$ cat config.mk
export PLATFORM = ihp-sg13g2
export DESIGN_NAME = controle_hazard_id
export DESIGN_NICKNAME = d
export VERILOG_FILES = /design/src/rtl/pipeline_pkg.sv /design/src/rtl/detector_dependencia.sv /design/src/rtl/controle_hazard_id.sv
export SDC_FILE = /design/constraint.sdc
export NUM_CORES = 1
export LEC_CHECK = 0
export ABC_AREA = 1
export BUFFER_PORTS_ARGS = -buffer_cell sg13g2_buf_2
export CORE_MARGIN = 17
export CORE_UTILIZATION = 45
export CTS_CLUSTER_SIZE = 5
export DETAILED_ROUTE_END_ITERATION = 7
export GPL_ROUTABILITY_DRIVEN = 0
export PLACE_DENSITY = 0.8
export RECOVER_POWER = 50
export SYNTH_ARGS = -nofsm -noshare
export SYNTH_HDL_FRONTEND = slang
export SYNTH_SLANG_ARGS = --single-unit
export TNS_END_PERCENT = 50
$ cat constraint.sdc
create_clock -name clock -period 2.05 [get_ports clock]
set_input_delay 0.3075 -clock clock [delete_from_list [all_inputs] [get_ports clock]]
set_output_delay 0.3075 -clock clock [all_outputs]
set_load 0.02 [all_outputs]
$ cat src/rtl/pipeline_pkg.sv
// Shared pipeline definitions: hazard-control FSM encodings, default counter width
// and the register-dependency predicate used by the ID-stage hazard unit.
package pipeline_pkg;

    localparam logic [1:0] ESTADO_RUN   = 2'b00;
    localparam logic [1:0] ESTADO_STALL = 2'b01;

    localparam int LARGURA_CONT_PADRAO = 16;

    typedef struct packed {
        logic pc_write;
        logic ifid_write;
        logic ifid_flush;
        logic idex_bolha;
    } controle_t;

    localparam controle_t CONTROLE_LIVRE = '{pc_write: 1'b1, ifid_write: 1'b1,
                                             ifid_flush: 1'b0, idex_bolha: 1'b0};

    // Register $zero is never a real producer, so it can never create a dependency.
    function automatic logic fonte_depende(input logic [4:0] fonte,
                                           input logic [4:0] destino,
                                           input logic       escreve);
        return escreve && (fonte != 5'd0) && (fonte == destino);
    endfunction

endpackage

$ cat src/rtl/detector_dependencia.sv
// Combinational comparator: flags whether the ID sources depend on the EX or MEM destination.
module detector_dependencia
    import pipeline_pkg::*;
(
    input  logic [4:0] id_rs,
    input  logic [4:0] id_rt,
    input  logic       id_usa_rt,
    input  logic [4:0] ex_dest,
    input  logic       ex_regWrite,
    input  logic [4:0] mem_dest,
    input  logic       mem_regWrite,
    output logic       dep_ex,
    output logic       dep_mem
);

    // rt only participates when the instruction actually reads it
    always_comb begin
        dep_ex  = fonte_depende(id_rs, ex_dest, ex_regWrite)
                || (id_usa_rt && fonte_depende(id_rt, ex_dest, ex_regWrite));
        dep_mem = fonte_depende(id_rs, mem_dest, mem_regWrite)
                || (id_usa_rt && fonte_depende(id_rt, mem_dest, mem_regWrite));
    end

endmodule

$ cat src/rtl/controle_hazard_id.sv
// ID-stage hazard controller: stall FSM, branch/jump flush and saturating stall counter.
// Build option: define FORWARDING_EN to stall only on load-use hazards.
module controle_hazard_id
    import pipeline_pkg::*;
#(
    parameter int LARGURA_CONT = LARGURA_CONT_PADRAO
) (
    input  logic                    clock,
    input  logic                    reset_n,
    input  logic [4:0]              id_rs,
    input  logic [4:0]              id_rt,
    input  logic                    id_usa_rt,
    input  logic                    id_jump,
    input  logic [4:0]              ex_dest,
    input  logic                    ex_regWrite,
    input  logic                    ex_memRead,
    input  logic [4:0]              mem_dest,
    input  logic                    mem_regWrite,
    input  logic                    ex_branch_taken,
    output logic                    pc_write,
    output logic                    ifid_write,
    output logic                    ifid_flush,
    output logic                    idex_bolha,
    output logic [1:0]              estado,
    output logic [LARGURA_CONT-1:0] contador_stalls
);

    logic                    dep_ex_s;
    logic                    dep_mem_s;
    logic                    load_uso_s;
    logic [1:0]              n_stall_s;
    logic [1:0]              estado_r;
    logic [1:0]              estado_prox_s;
    logic [1:0]              restante_r;
    logic [1:0]              restante_prox_s;
    controle_t               ctrl_s;
    logic [LARGURA_CONT-1:0] contador_r;

    detector_dependencia u_detector (
        .id_rs        (id_rs),
        .id_rt        (id_rt),
        .id_usa_rt    (id_usa_rt),
        .ex_dest      (ex_dest),
        .ex_regWrite  (ex_regWrite),
        .mem_dest     (mem_dest),
        .mem_regWrite (mem_regWrite),
        .dep_ex       (dep_ex_s),
        .dep_mem      (dep_mem_s)
    );

    // Stall length demanded by the instruction currently in ID
    always_comb begin
        load_uso_s = ex_memRead && dep_ex_s;
        n_stall_s  = 2'd0;
`ifdef FORWARDING_EN
        if (load_uso_s) begin
            n_stall_s = 2'd1;
        end else begin
            n_stall_s = 2'd0;
        end
`else
        if (dep_ex_s || load_uso_s) begin
            n_stall_s = 2'd2;
        end else if (dep_mem_s) begin
            n_stall_s = 2'd1;
        end else begin
            n_stall_s = 2'd0;
        end
`endif
    end

    // Next state, remaining stall cycles and pipeline control; a taken branch overrides all
    always_comb begin
        estado_prox_s   = estado_r;
        restante_prox_s = restante_r;
        ctrl_s          = CONTROLE_LIVRE;
        if (ex_branch_taken) begin
            ctrl_s.ifid_flush = 1'b1;
            ctrl_s.idex_bolha = 1'b1;
            estado_prox_s     = ESTADO_RUN;
            restante_prox_s   = 2'd0;
        end else begin
            case (estado_r)
                ESTADO_RUN: begin
                    if (n_stall_s != 2'd0) begin
                        ctrl_s.pc_write   = 1'b0;
                        ctrl_s.ifid_write = 1'b0;
                        ctrl_s.idex_bolha = 1'b1;
                        restante_prox_s   = n_stall_s - 2'd1;
                        if (n_stall_s > 2'd1) begin
                            estado_prox_s = ESTADO_STALL;
                        end else begin
                            estado_prox_s = ESTADO_RUN;
                        end
                    end else if (id_jump) begin
                        ctrl_s.ifid_flush = 1'b1;
                    end else begin
                        ctrl_s = CONTROLE_LIVRE;
                    end
                end
                ESTADO_STALL: begin
                    ctrl_s.pc_write   = 1'b0;
                    ctrl_s.ifid_write = 1'b0;
                    ctrl_s.idex_bolha = 1'b1;
                    // a corrupted zero count also exits rather than wrapping
                    if (restante_r <= 2'd1) begin
                        restante_prox_s = 2'd0;
                        estado_prox_s   = ESTADO_RUN;
                    end else begin
                        restante_prox_s = restante_r - 2'd1;
                        estado_prox_s   = ESTADO_STALL;
                    end
                end
                default: begin
                    estado_prox_s   = ESTADO_RUN;
                    restante_prox_s = 2'd0;
                end
            endcase
        end
    end

    // Outputs fall back to free-running values whenever reset is held
    always_comb begin
        if (!reset_n) begin
            pc_write   = 1'b1;
            ifid_write = 1'b1;
            ifid_flush = 1'b0;
            idex_bolha = 1'b0;
        end else begin
            pc_write   = ctrl_s.pc_write;
            ifid_write = ctrl_s.ifid_write;
            ifid_flush = ctrl_s.ifid_flush;
            idex_bolha = ctrl_s.idex_bolha;
        end
    end

    // FSM state and remaining-stall register
    always_ff @(posedge clock or negedge reset_n) begin
        if (!reset_n) begin
            estado_r   <= ESTADO_RUN;
            restante_r <= 2'd0;
        end else begin
            estado_r   <= estado_prox_s;
            restante_r <= restante_prox_s;
        end
    end

    // Saturating count of cycles in which the PC was held
    always_ff @(posedge clock or negedge reset_n) begin
        if (!reset_n) begin
            contador_r <= '0;
        end else if (!pc_write && (contador_r != {LARGURA_CONT{1'b1}})) begin
            contador_r <= contador_r + LARGURA_CONT'(1);
        end else begin
            contador_r <= contador_r;
        end
    end

    assign estado          = estado_r;
    assign contador_stalls = contador_r;

endmodule
==> Word-level counts from Yosys, hierarchy flattened <==
Index checks and enable logic that the tools add are counted.
{ "op_classes": {"n_addsub": 3, "order_cmp": 2, "n_eq_ne": 7, "mux": 24, "n_reduce_logical": 20} }
{ "ops": {"columns": ["op", "count"], "rows": [
  ["$eq 5x5->1", 4],
  ["$mux 2", 9],
  ["$add 16x1->16 const B", 1],
  ["$ne 16x16->1 const B", 1],
  ["$logic_and 1x1->1", 12],
  ["$pmux 2 s2", 3],
  ["$mux 1", 11],
  ["$reduce_bool 5->1", 2],
  ["$sub 2x1->2 const B", 2],
  ["$logic_or 1x1->1", 3],
  ["$ne 3x3->1 const B", 1],
  ["$eq 2x1->1 const B", 1],
  ["$gt 2x1->1 const B", 1],
  ["$le 2x1->1 const B", 1],
  ["$logic_not 2->1", 1],
  ["$pmux 1 s2", 1],
  ["$reduce_bool 2->1", 1],
  ["$logic_not 1->1", 1]
]} }
{ "totals": {"regBits": 20, "out_inout_bits": 22} }

==> Depth between registers and ports, before layout <==
Gate-level depths: netlist of the first run.
{ "depth": {"ltp_word": 15, "depth_mapped": 15, "mapped_depth_nobuf": 14} }

==> Cells and area by module <==
From an unflattened synthesis of the first run, not the netlist that was laid out.
{ "unflattened": {"cells_unflattened": 197, "hier_area_um2": 2580.1} }
{ "by_module_without_submodules": {"columns": ["mod", "instances", "cells_per_inst", "area_per_inst_um2", "seq_area_each_um2"], "rows": [
  ["controle_hazard_id", 1, 131, 1950.5, 930.8],
  ["detector_dependencia", 1, 66, 629.6, 0.0]
]} }

==> Worst setup path before layout of the first run <==
No wires, ideal clock.
{ "synth_timing": {"path_kind": "register to register", "from": "register contador_r[0] (netlist: contador_stalls[0])", "to": "register contador_r[4] (netlist: contador_stalls[4])", "setup_ns": 0.119, "t_arrival_ns": 1.610, "required_time_ns": 1.931, "setup_slack_ns": 0.322, "path_stages_with_launch": 13, "path_buffers": 2, "period_less_slack_ns": 1.728, "path_cell_list": "dfrbpq_1 nand2_2 nor3_2 nand4_1 nor3_2 nand3_1 nor3_2 nand3_1 buf_4 nand2_2 buf_8 nand2_2 nand2_2"} }
{ "synth_between": {"elab_chain_cells": 2, "elab_cells_between_ends": 3} }
{ "synth_lines": {"columns": ["element", "line", "rtl"], "rows": [
  ["from (decl)", "controle_hazard_id.sv:37", "logic [LARGURA_CONT-1:0] contador_r;"],
  ["from (signal assigned)", "controle_hazard_id.sv:153", "contador_r <= contador_r + LARGURA_CONT'(1);"],
  ["from (signal assigned)", "controle_hazard_id.sv:155", "contador_r <= contador_r;"],
  ["branches (longest 2 deep; another with $add 16x1->16)", null, null]
]} }
Several ways; the timed one is not identified.
A chain may end at the register's enable or synchronous reset.

==> Worst setup path in the final report of the first run <==
{ "layout_timing": {"from": "register contador_r[0] (netlist: contador_stalls[0])", "to": "register contador_r[12] (netlist: contador_stalls[12])"} }
The elaborated chain is that of the path after synthesis.

==> results of run 1 <==
[worst min-delay path, stage by stage (launching register included)]
cell	delay [ns]
dfrbpq_1	0.18
nand2_1	0.04
o21ai_1	0.04
[final timing paths]
check	end	start	cells after the start	slack (ns)
min in group asynchronous	contador_stalls[11]	reset_n	1	0.45
max	contador_stalls[12]	contador_stalls[0]	11	0.26
max reg2reg	contador_stalls[12]	contador_stalls[0]	11	0.26
max in group asynchronous	contador_stalls[10]	reset_n	2	1.31
min reg2reg	restante_r[1]	restante_r[1]	2	0.29
min	restante_r[1]	restante_r[1]	2	0.29
[cells in the mapped netlist]
master    count
nor2b_1       7
nor3_1        4
tielo         1
nand3_1      22
inv_1        24
inv_2         1
o21ai_1       6
xnor2_1      11
nand2b_1      5
nand2_1      32
nand2_2      22
nand4_1       1
dfrbpq_1     19
buf_4         2
buf_1         3
xor2_1        9
a21oi_1       9
a22oi_1       2
buf_8         1
nor3_2        3
nor2_1       20
[area by class of cell]
type	count	area (um2)
Clock buffer	5	72.6
Clock inverter	1	5.44
Fill cell	329	2330
Inverter	25	138
Multi-Input combinational cell	153	1470
Sequential cell	19	931
Tie cell	1	7.26
Timing Repair Buffer	59	495
[where the power goes]
group          internal (mW)  switching [mW]
clock network         0.0910          0.0806
registers              0.524          0.0150
logic                 0.0554          0.0702
[metal layers]
metal / up-vias / track usage / wire length, um
Metal1: 769 / - / -
Metal5: - / 0 / 0
Metal4: 0 / 0 / 32
Metal3: 9 / 0.0940 / 2270
Metal2: 601 / 0.151 / 2840
[registers in the layout (all words and copies together), names as in the netlist]
register         count
restante_r           2
estado               1
contador_stalls     16
[stage by stage]
step	worst slack [ns]	instance area, um2	cells	total power, mW
final	0.260	3120	263	0.837
after global routing	0.0975	3120	263	0.876
after CTS	0.266	3140	263	0.846
after detailed placement	0.228	3060	257	0.673
after global placement	0.315	3060	257	0.669
after floorplan	0.322	2620	204	0.615
[logic make-up (layout without fill, tap and decap cells)]
| kind of cell | count (synthesis) | in the layout |
|---|---|---|
| compound gates | 17 | 17 |
| flops | 19 | 19 |
| simple gates | 116 | 116 |
| other cells | 1 | 1 |
| buf+inv | 31 | 90 |
| xor+xnor | 20 | 20 |
==> results by group, run 1 <==
Yosys
  – Synth area leaders: dfrbpq_1 (36%), nand2_2 (9.1%), nand2_1 (8.9%)
  – Mux cell area share after synthesis: 0
  – Gate Count Post-Synth: ~200
  – Syn_area_per_cell: roughly 13 um2
  – Seq cells post-synth: 19
  – Synthesized area: between 2000 and 3000 um2
  – Yosys warns: 1
  – Share of the synthesized area in the top cell type: 0.355
  – Post-synthesis xor/xnor area fraction: 0.111
  – Seq/Total Area, Yosys: 0.355
  – Simple-gate share of the synthesized area: 0.390
  – Biggest area consumer among synthesized cells: dfrbpq_1
  – Synth Net Count: ~230
  – Netlist cell types: 21
  – Largest family of logic cells by synthesized area: simple AND/OR/NAND/NOR gates
  – Compound-Gate Fraction of Synth Area: 0.0602

STA
  – Fin crit share: 0.873
  – Final setup vio count: 0
  – Relative slew margins: 0.903
  – Max-fanout violation count: 0
  – Setup TNS: 0 ns
  – Slew @ Worst Pin: approximately 0.24 ns
  – Final Hold Viols: 0
  – RSZ-0062 raised after global routing: false
  – Worst clock skew: 0.00464 ns
  – WHS: 0.293 ns
  – Post-layout minimum cycle time: approximately 1.8 ns
  – FMAX: ~560 MHz
  – Slew Viols, Final: 0

Final layout
  – Share of cells above drive strength 1: 0.259
  – Final Util: 0.573
  – Layout area overhead: 19.0%
  – Most frequent cells in the layout: buf_2 (37), nand2_1 (32), inv_1 (25)
  – N_diodes: 0
  – Most common cell after layout, fill and taps aside: buf_2
  – Layout Nets: about 290

Power
  – Cell Pwr Density: 268 nW/um2
  – VDD IR-drop max: ~1.6 mV
  – P_leak: approximately 160 nW

GRT
  – Initial antenna violation count: 0
  – First-pass GRT wire length: 8110 um
  – GRT Util Overall: 0.0595
  – GRT overflow: 0
  – Largest net degree at the start of global routing: 9
  – Number of global-route vias before repair: 1416

CTS
  – Reg clk slew, reported paths: 0.04 ns
  – CTS resizes: 0
  – CTS tree: built
  – Clk Latency, worst-skew pair: ~0.19 ns
  – Clk buf depth: 2
  – Post-CTS Setup Bufs: 0
  – Clk root buf: buf_4
  – Post-CTS Hold Fix Bufs: 0
  – Htree depth: 2
  – TritonCTS Buffers: 5
  – Num Clock Sinks: 19

Critical path
  – WP buf/inv: 2
  – Crit path kind: flip-flop to flip-flop
  – CP top delay family: simple AND/OR/NAND/NOR gates
  – Critical Path RT: 2.12 ns
  – Peak fanout along the critical path: 6
  – CP Capture Type: flip-flop
  – Critical Path Max Stage Delay: about 0.26 ns
  – Crit path cell chain: nand2_2 -> nor3_2 -> nand4_1 -> nor3_2 -> nand3_1 -> nor3_2 -> nand3_1 -> buf_1 -> buf_1 -> nand3_1 -> nand2_2
  – Worst path slowest cell: nand4_1
  – Setup crit start kind: flip-flop
  – Arrival time worst endpoint: approximately 1.9 ns

Floorplanning
  – # rows: 19
  – Tap Count: 0
  – Die Y: between 100 and 150 um
  – Die width: between 100 and 150 um
  – I/O Pins: 50
  – Core area: 5450 um2
  – Die Area: around 12000 um2
  – Initial core utilization: 0.481

Drt
  – Iter 0 DRT Violations: 58
  – Post-route ant nets: 0
  – Final wirelength: approximately 5100 um
  – Vias per cell: about 5.2
  – DR vias: roughly 1400
  – Post-DR wirelength/cell: between 15 and 20 um
  – Drt drc: 0
  – 1st-pass router iterations: 4

Placed design
  – Detailed Place HPWL: between 4000 and 5000 um
  – PortBufs: 47

Min path
  – Hold Path Class: flip-flop to flip-flop

Outcome
  – Status: finished, final reports clean

Job
  – Max-cap violations: 0
(Power assumes the default switching activity.)
==> inputs of run 2 (changes only) <==
--- a/config.mk
+++ b/config.mk
@@ -8,13 +8,14 @@
 export ABC_AREA = 1
 export BUFFER_PORTS_ARGS = -buffer_cell sg13g2_buf_2
 export CORE_MARGIN = 17
-export CORE_UTILIZATION = 45
+export CORE_UTILIZATION = 50
 export CTS_CLUSTER_SIZE = 5
 export DETAILED_ROUTE_END_ITERATION = 7
 export GPL_ROUTABILITY_DRIVEN = 0
-export PLACE_DENSITY = 0.8
+export PLACE_DENSITY = 0.87
 export RECOVER_POWER = 50
 export SYNTH_ARGS = -nofsm -noshare
 export SYNTH_HDL_FRONTEND = slang
+export SYNTH_HIERARCHICAL = 1
 export SYNTH_SLANG_ARGS = --single-unit
 export TNS_END_PERCENT = 50
==> results by group, run 2 <==
Drt
  – 1st-pass router iterations: 4
  – Iter 0 DRT Violations: between 70 and 80
  – WL Metal2: just under 3000 um
  – Metal3 routed WL: 2110 um
  – Post-route ant nets: 0
  – Drt drc: 0
  – Post-DR wirelength/cell: between 15 and 20 um
  – Vias per cell: between 5 and 6
  – Final wirelength: 5150 um
  – DR vias: approximately 1400
  – Uppermost routed layer: Metal4
  – DR WL Metal4: roughly 150 um

Power
  – P_leak: 122 nW
  – Cell Pwr Density: 279 nW/um2
  – VDD IR-drop max: between 2 and 3 mV

GRT
  – GRT Util Overall: 0.0671
  – Number of global-route vias before repair: around 1400
  – Largest net degree at the start of global routing: 9
  – GRT overflow: 0
  – First-pass GRT wire length: roughly 8300 um
  – Initial antenna violation count: 0

Yosys
  – Post-synthesis xor/xnor area fraction: 0.135
  – Seq cells post-synth: 19
  – Synth area leaders: dfrbpq_1 (36%), nand3_1 (12%), xnor2_1 (12%)
  – Post-synth top cells: nand2_1 (35), nand3_1 (34), inv_1 (22)
  – Compound-Gate Fraction of Synth Area: 0.0619
  – Share of the synthesized area in the top cell type: 0.361
  – Dominant cell by count in the synthesized netlist: nand2_1
  – Synth Flop Type: dfrbpq_1
  – Gate Count Post-Synth: 197
  – Netlist cell types: 23
  – Synth Net Count: between 200 and 250
  – Seq/Total Area, Yosys: 0.361
  – Largest family of logic cells by synthesized area: simple AND/OR/NAND/NOR gates
  – Biggest area consumer among synthesized cells: dfrbpq_1
  – Synthesized area: ~2600 um2
  – Syn_area_per_cell: approximately 13 um2
  – Simple-gate share of the synthesized area: 0.364
  – Yosys warns: 4
  – Mux cell area share after synthesis: 0

Placed design
  – Detailed Place HPWL: 4350 um
  – PortBufs: 47

Outcome
  – Status: finished, final reports clean

CTS
  – Htree depth: 2
  – Clk Latency, worst-skew pair: between 0.15 and 0.2 ns
  – Reg clk slew, reported paths: around 0.040 ns
  – Num Clock Sinks: 19
  – Post-CTS Hold Fix Bufs: 0
  – CTS tree: built
  – Clk buf depth: 2
  – Clk root buf: buf_4
  – Post-CTS Setup Bufs: 0
  – CTS resizes: 0
  – TritonCTS Buffers: 5

STA
  – RSZ-0062 raised after global routing: false
  – FMAX: 571 MHz
  – Post-layout minimum cycle time: ~1.8 ns
  – Setup TNS: 0 ns
  – Slew Viols, Final: 0
  – Slew @ Worst Pin: about 0.23 ns
  – Max-fanout violation count: 0
  – Final setup vio count: 0
  – Relative slew margins: 0.908
  – Fin crit share: 0.855
  – Final Hold Viols: 0
  – Worst clock skew: about 0.0025 ns

Final layout
  – Most common cell after layout, fill and taps aside: nand2_1
  – Share of cells above drive strength 1: 0.202
  – Final Util: 0.638
  – Layout area overhead: 20.3%
  – Most frequent cells in the layout: nand2_1 (35), nand3_1 (34), buf_2 (33)
  – Max reg flops: 16
  – N_diodes: 0
  – Layout Nets: roughly 290

Floorplanning
  – I/O Pins: 50
  – Die Y: between 100 and 150 um
  – # rows: 18
  – Tap Count: 0
  – Core area: between 4000 and 5000 um2
  – Initial core utilization: 0.530
  – Die Area: 11200 um2
  – Die width: about 110 um

Critical path
  – Crit path kind: flip-flop to flip-flop
  – Setup crit start kind: flip-flop
  – CP Capture Type: flip-flop
  – Worst reg2reg path depth: 11
  – Critical Path RT: approximately 2.1 ns
  – Arrival time worst endpoint: approximately 1.8 ns
  – Peak fanout along the critical path: 6

Min path
  – Hold depth: 2
  – Hold Path Class: input port to flip-flop

Job
  – Max-cap violations: 0
[run 2: changes by cell type after synthesis, moves of 6 or more]
cell     change
nand2_2     -18
nand3_1     +12
xnor2_1     +10
xor2_1       -6
[run 2: critical path, cell delays in order, from the launching register on]
cell and delay [ns]:
dfrbpq_1 0.25, nand2_2 0.10, nor3_2 0.11, nand4_1 0.22
nor3_2 0.12, nand4_1 0.17, buf_1 0.13, nor3_2 0.11
nand3_1 0.14, buf_1 0.16, nand3_1 0.07, nand2_1 0.06
[run 2: cells by family (layout without fill, tap and decap cells)]
logic type / count (synthesis) / in the layout
XOR/XNOR: 24 / 24
buffers and inverters: 28 / 89
flip-flops: 19 / 19
AO/OA/AOI/OAI: 16 / 16
other: 1 / 1
AND/OR/NAND/NOR: 109 / 109
[run 2: stage by stage]
stage	hold slack (ns)	instance area, um2	std cells	total power, mW	setup slack [ns]
finish	0.262	3100	258	0.864	0.298
global route	0.258	3100	258	0.899	0.140
floorplan	0.290	2580	197	0.635	0.345
CTS	0.257	3130	258	0.871	0.289
global placement	0.295	3050	252	0.693	0.258
detailed placement	0.304	3050	252	0.700	0.216
[run 2: final timing paths]
| check | start | to | slack (ns) |
|---|---|---|---|
| hold / removal | ex_branch_taken | estado[0] | 0.26 |
| setup / recovery | contador_stalls[0] | contador_stalls[2] | 0.30 |
| max in group asynchronous | reset_n | contador_stalls[3] | 1.13 |
| min in group asynchronous | reset_n | restante_r[0] | 0.62 |
| hold reg to reg | contador_stalls[3] | contador_stalls[3] | 0.31 |
| setup reg to reg | contador_stalls[0] | contador_stalls[2] | 0.30 |
[run 2: metal layers]
layer | track usage | up-vias
Metal1 | - | 764
Metal2 | 0.183 | 615
Metal3 | 0.0964 | 32
Metal4 | 0 | 0
Metal5 | 0 | -
[run 2: cell type report]
class / instances / area (um2)
inverter: 22 / 120
clock inverter: 1 / 5.44
clock buffer: 5 / 72.6
multi-input combinational: 149 / 1450
timing repair buffer: 61 / 519
fill: 277 / 1760
sequential: 19 / 931
tie: 1 / 7.26
[run 2: power breakdown]
part	switching, mW	internal [mW]
sequential	0.0191	0.530
clock	0.0825	0.0910
combinational	0.0779	0.0640
total	0.179	0.685
==> inputs of run 3 (changes only) <==
--- a/config.mk
+++ b/config.mk
@@ -14,6 +14,8 @@
 export GPL_ROUTABILITY_DRIVEN = 0
 export PLACE_DENSITY = 0.87
 export RECOVER_POWER = 50
+export REMOVE_ABC_BUFFERS = 1
+export SLEW_MARGIN = 20
 export SYNTH_ARGS = -nofsm -noshare
 export SYNTH_HDL_FRONTEND = slang
 export SYNTH_HIERARCHICAL = 1
==> constraint.sdc (replaced) <==
create_clock -name clock -period 2.1 [get_ports clock]
set_input_delay 0.315 -clock clock [delete_from_list [all_inputs] [get_ports clock]]
set_output_delay 0.315 -clock clock [all_outputs]
set_load 0.02 [all_outputs]
==> results by group, run 3 (synthesis gave the netlist of run 2 again) <==
Outcome
  – Status: finished, final reports clean

Critical path
  – Setup crit start kind: flip-flop
  – Arrival time worst endpoint: ~1.8 ns
  – Crit path kind: flip-flop to flip-flop
  – CP Capture Type: flip-flop
  – Peak fanout along the critical path: 8
  – Worst reg2reg path depth: 11
  – Critical Path RT: approximately 2.2 ns

STA
  – Final setup vio count: 0
  – WHS: between 0.2 and 0.3 ns
  – Slew @ Worst Pin: between 0.2 and 0.25 ns
  – Max-fanout violation count: 0
  – RSZ-0062 raised after global routing: false
  – Worst clock skew: 0.00522 ns
  – Post-layout minimum cycle time: approximately 1.7 ns
  – Setup TNS: 0 ns
  – FMAX: roughly 580 MHz
  – Setup ws final: 0.363 ns
  – Relative slew margins: 0.913
  – Fin crit share: 0.827
  – Final Hold Viols: 0
  – Slew Viols, Final: 0

CTS
  – Num Clock Sinks: 19
  – Clk Latency, worst-skew pair: between 0.15 and 0.2 ns
  – Post-CTS Hold Fix Bufs: 0
  – Reg clk slew, reported paths: roughly 0.040 ns
  – CTS tree: built
  – TritonCTS Buffers: 5
  – Clk buf depth: 2
  – Clk root buf: buf_4
  – CTS resizes: 0
  – Htree depth: 2
  – Post-CTS Setup Bufs: 0

Placed design
  – Pre-CTS setup slack: a little under 0.2 ns
  – Detailed Place HPWL: around 4400 um
  – DP Area: 3040 um2
  – Cells after DPL: 250
  – PortBufs: 47

GRT
  – GRT overflow: 0
  – Initial antenna violation count: 0
  – GRT Util Overall: 0.0669
  – Largest net degree at the start of global routing: 9
  – Number of global-route vias before repair: around 1400
  – First-pass GRT wire length: 8340 um

Final layout
  – Max reg flops: 16
  – Layout area overhead: 19.9%
  – Layout Nets: 285
  – Most frequent cells in the layout: buf_2 (36), nand2_1 (35), nand3_1 (34)
  – Most common cell after layout, fill and taps aside: buf_2
  – Share of cells above drive strength 1: 0.215
  – Post-route cell area: about 3100 um2
  – Non-filler cells, final: approximately 260
  – N_diodes: 0

Floorplanning
  – Initial core utilization: 0.530
  – # rows: 18
  – Tap Count: 0
  – Die Y: 106 um
  – I/O Pins: 50
  – Die Area: ~11000 um2
  – Core area: between 4000 and 5000 um2
  – Die width: 106 um

Min path
  – Hold depth: 2
  – Hold Path Class: input port to flip-flop

Drt
  – DR vias: about 1400
  – Iter 0 DRT Violations: 73
  – Post-DR wirelength/cell: around 20 um
  – Drt drc: 0
  – 1st-pass router iterations: 4
  – Post-route ant nets: 0
  – Final wirelength: between 5000 and 6000 um
  – Vias per cell: 5.37

Power
  – Cell Pwr Density: roughly 270 nW/um2
  – Sw frac: 0.204
  – Clock Power Share: 0.198
  – P_leak: approximately 120 nW
  – VDD IR-drop max: around 1.5 mV
  – Flop pwr share: 0.638
  – Comb power frac: 0.164
  – NetSw: around 0.17 mW
  – Internal Pwr Total: about 0.67 mW

Job
  – Max-cap violations: 0
[run 3: cell count changes in the layout (fill, tap and decap cells not counted)]
cell and change:
buf_1 -5, buf_2 +3
[run 3: layout make-up]
| type | count | area, um2 |
|---|---|---|
| Clock buffer | 5 | 72.6 |
| Clock inverter | 1 | 5.44 |
| Fill cell | 279 | 1770 |
| Inverter | 22 | 120 |
| Multi-Input combinational cell | 149 | 1450 |
| Sequential cell | 19 | 931 |
| Tie cell | 1 | 7.26 |
| Timing Repair Buffer | 59 | 510 |
[run 3: through the flow]
stage / utilization / power, mW
floorplan: - / 0.618
global placement: 0.624 / 0.678
detailed placement: 0.624 / 0.683
CTS: 0.640 / 0.849
global route: 0.636 / 0.875
finish: 0.636 / 0.842
[run 3: power groups by stage]
stage          sequential (mW)  clock, mW  combinational (mW)
2_1_floorplan            0.550          0              0.0679
3_3_place_gp             0.542          0               0.135
3_5_place_dp             0.543          0               0.140
4_1_cts                  0.537      0.171               0.140
5_1_grt                  0.539      0.183               0.153
6_report                 0.537      0.167               0.138
[run 3: critical path, stage by stage (launching register included)]
cell and delay, ns:
dfrbpq_1 0.25, nand2_2 0.10, nor3_2 0.09, nand4_1 0.21, nor3_2 0.12, nand4_1 0.21, nor2_1 0.14, nand3_1 0.15
nand2_2 0.13, buf_8 0.11, nand3_1 0.07, nand2_1 0.04
[run 3: metal layers]
metal | vias to the layer above | wire, um | GRT usage
Metal4 | 0 | 97 | 0
Metal1 | 766 | - | -
Metal3 | 22 | 2090 | 0.0934
Metal5 | - | 0 | 0
Metal2 | 587 | 2990 | 0.186
[run 3: worst paths after layout]
check,startpoint,end,slack [ns]
setup reg to reg,contador_stalls[0],contador_stalls[4],0.36
max in group asynchronous,reset_n,contador_stalls[0],1.25
min in group asynchronous,reset_n,contador_stalls[8],0.58
hold reg to reg,contador_stalls[3],contador_stalls[3],0.31
setup / recovery,contador_stalls[0],contador_stalls[4],0.36
hold / removal,ex_branch_taken,estado[0],0.27
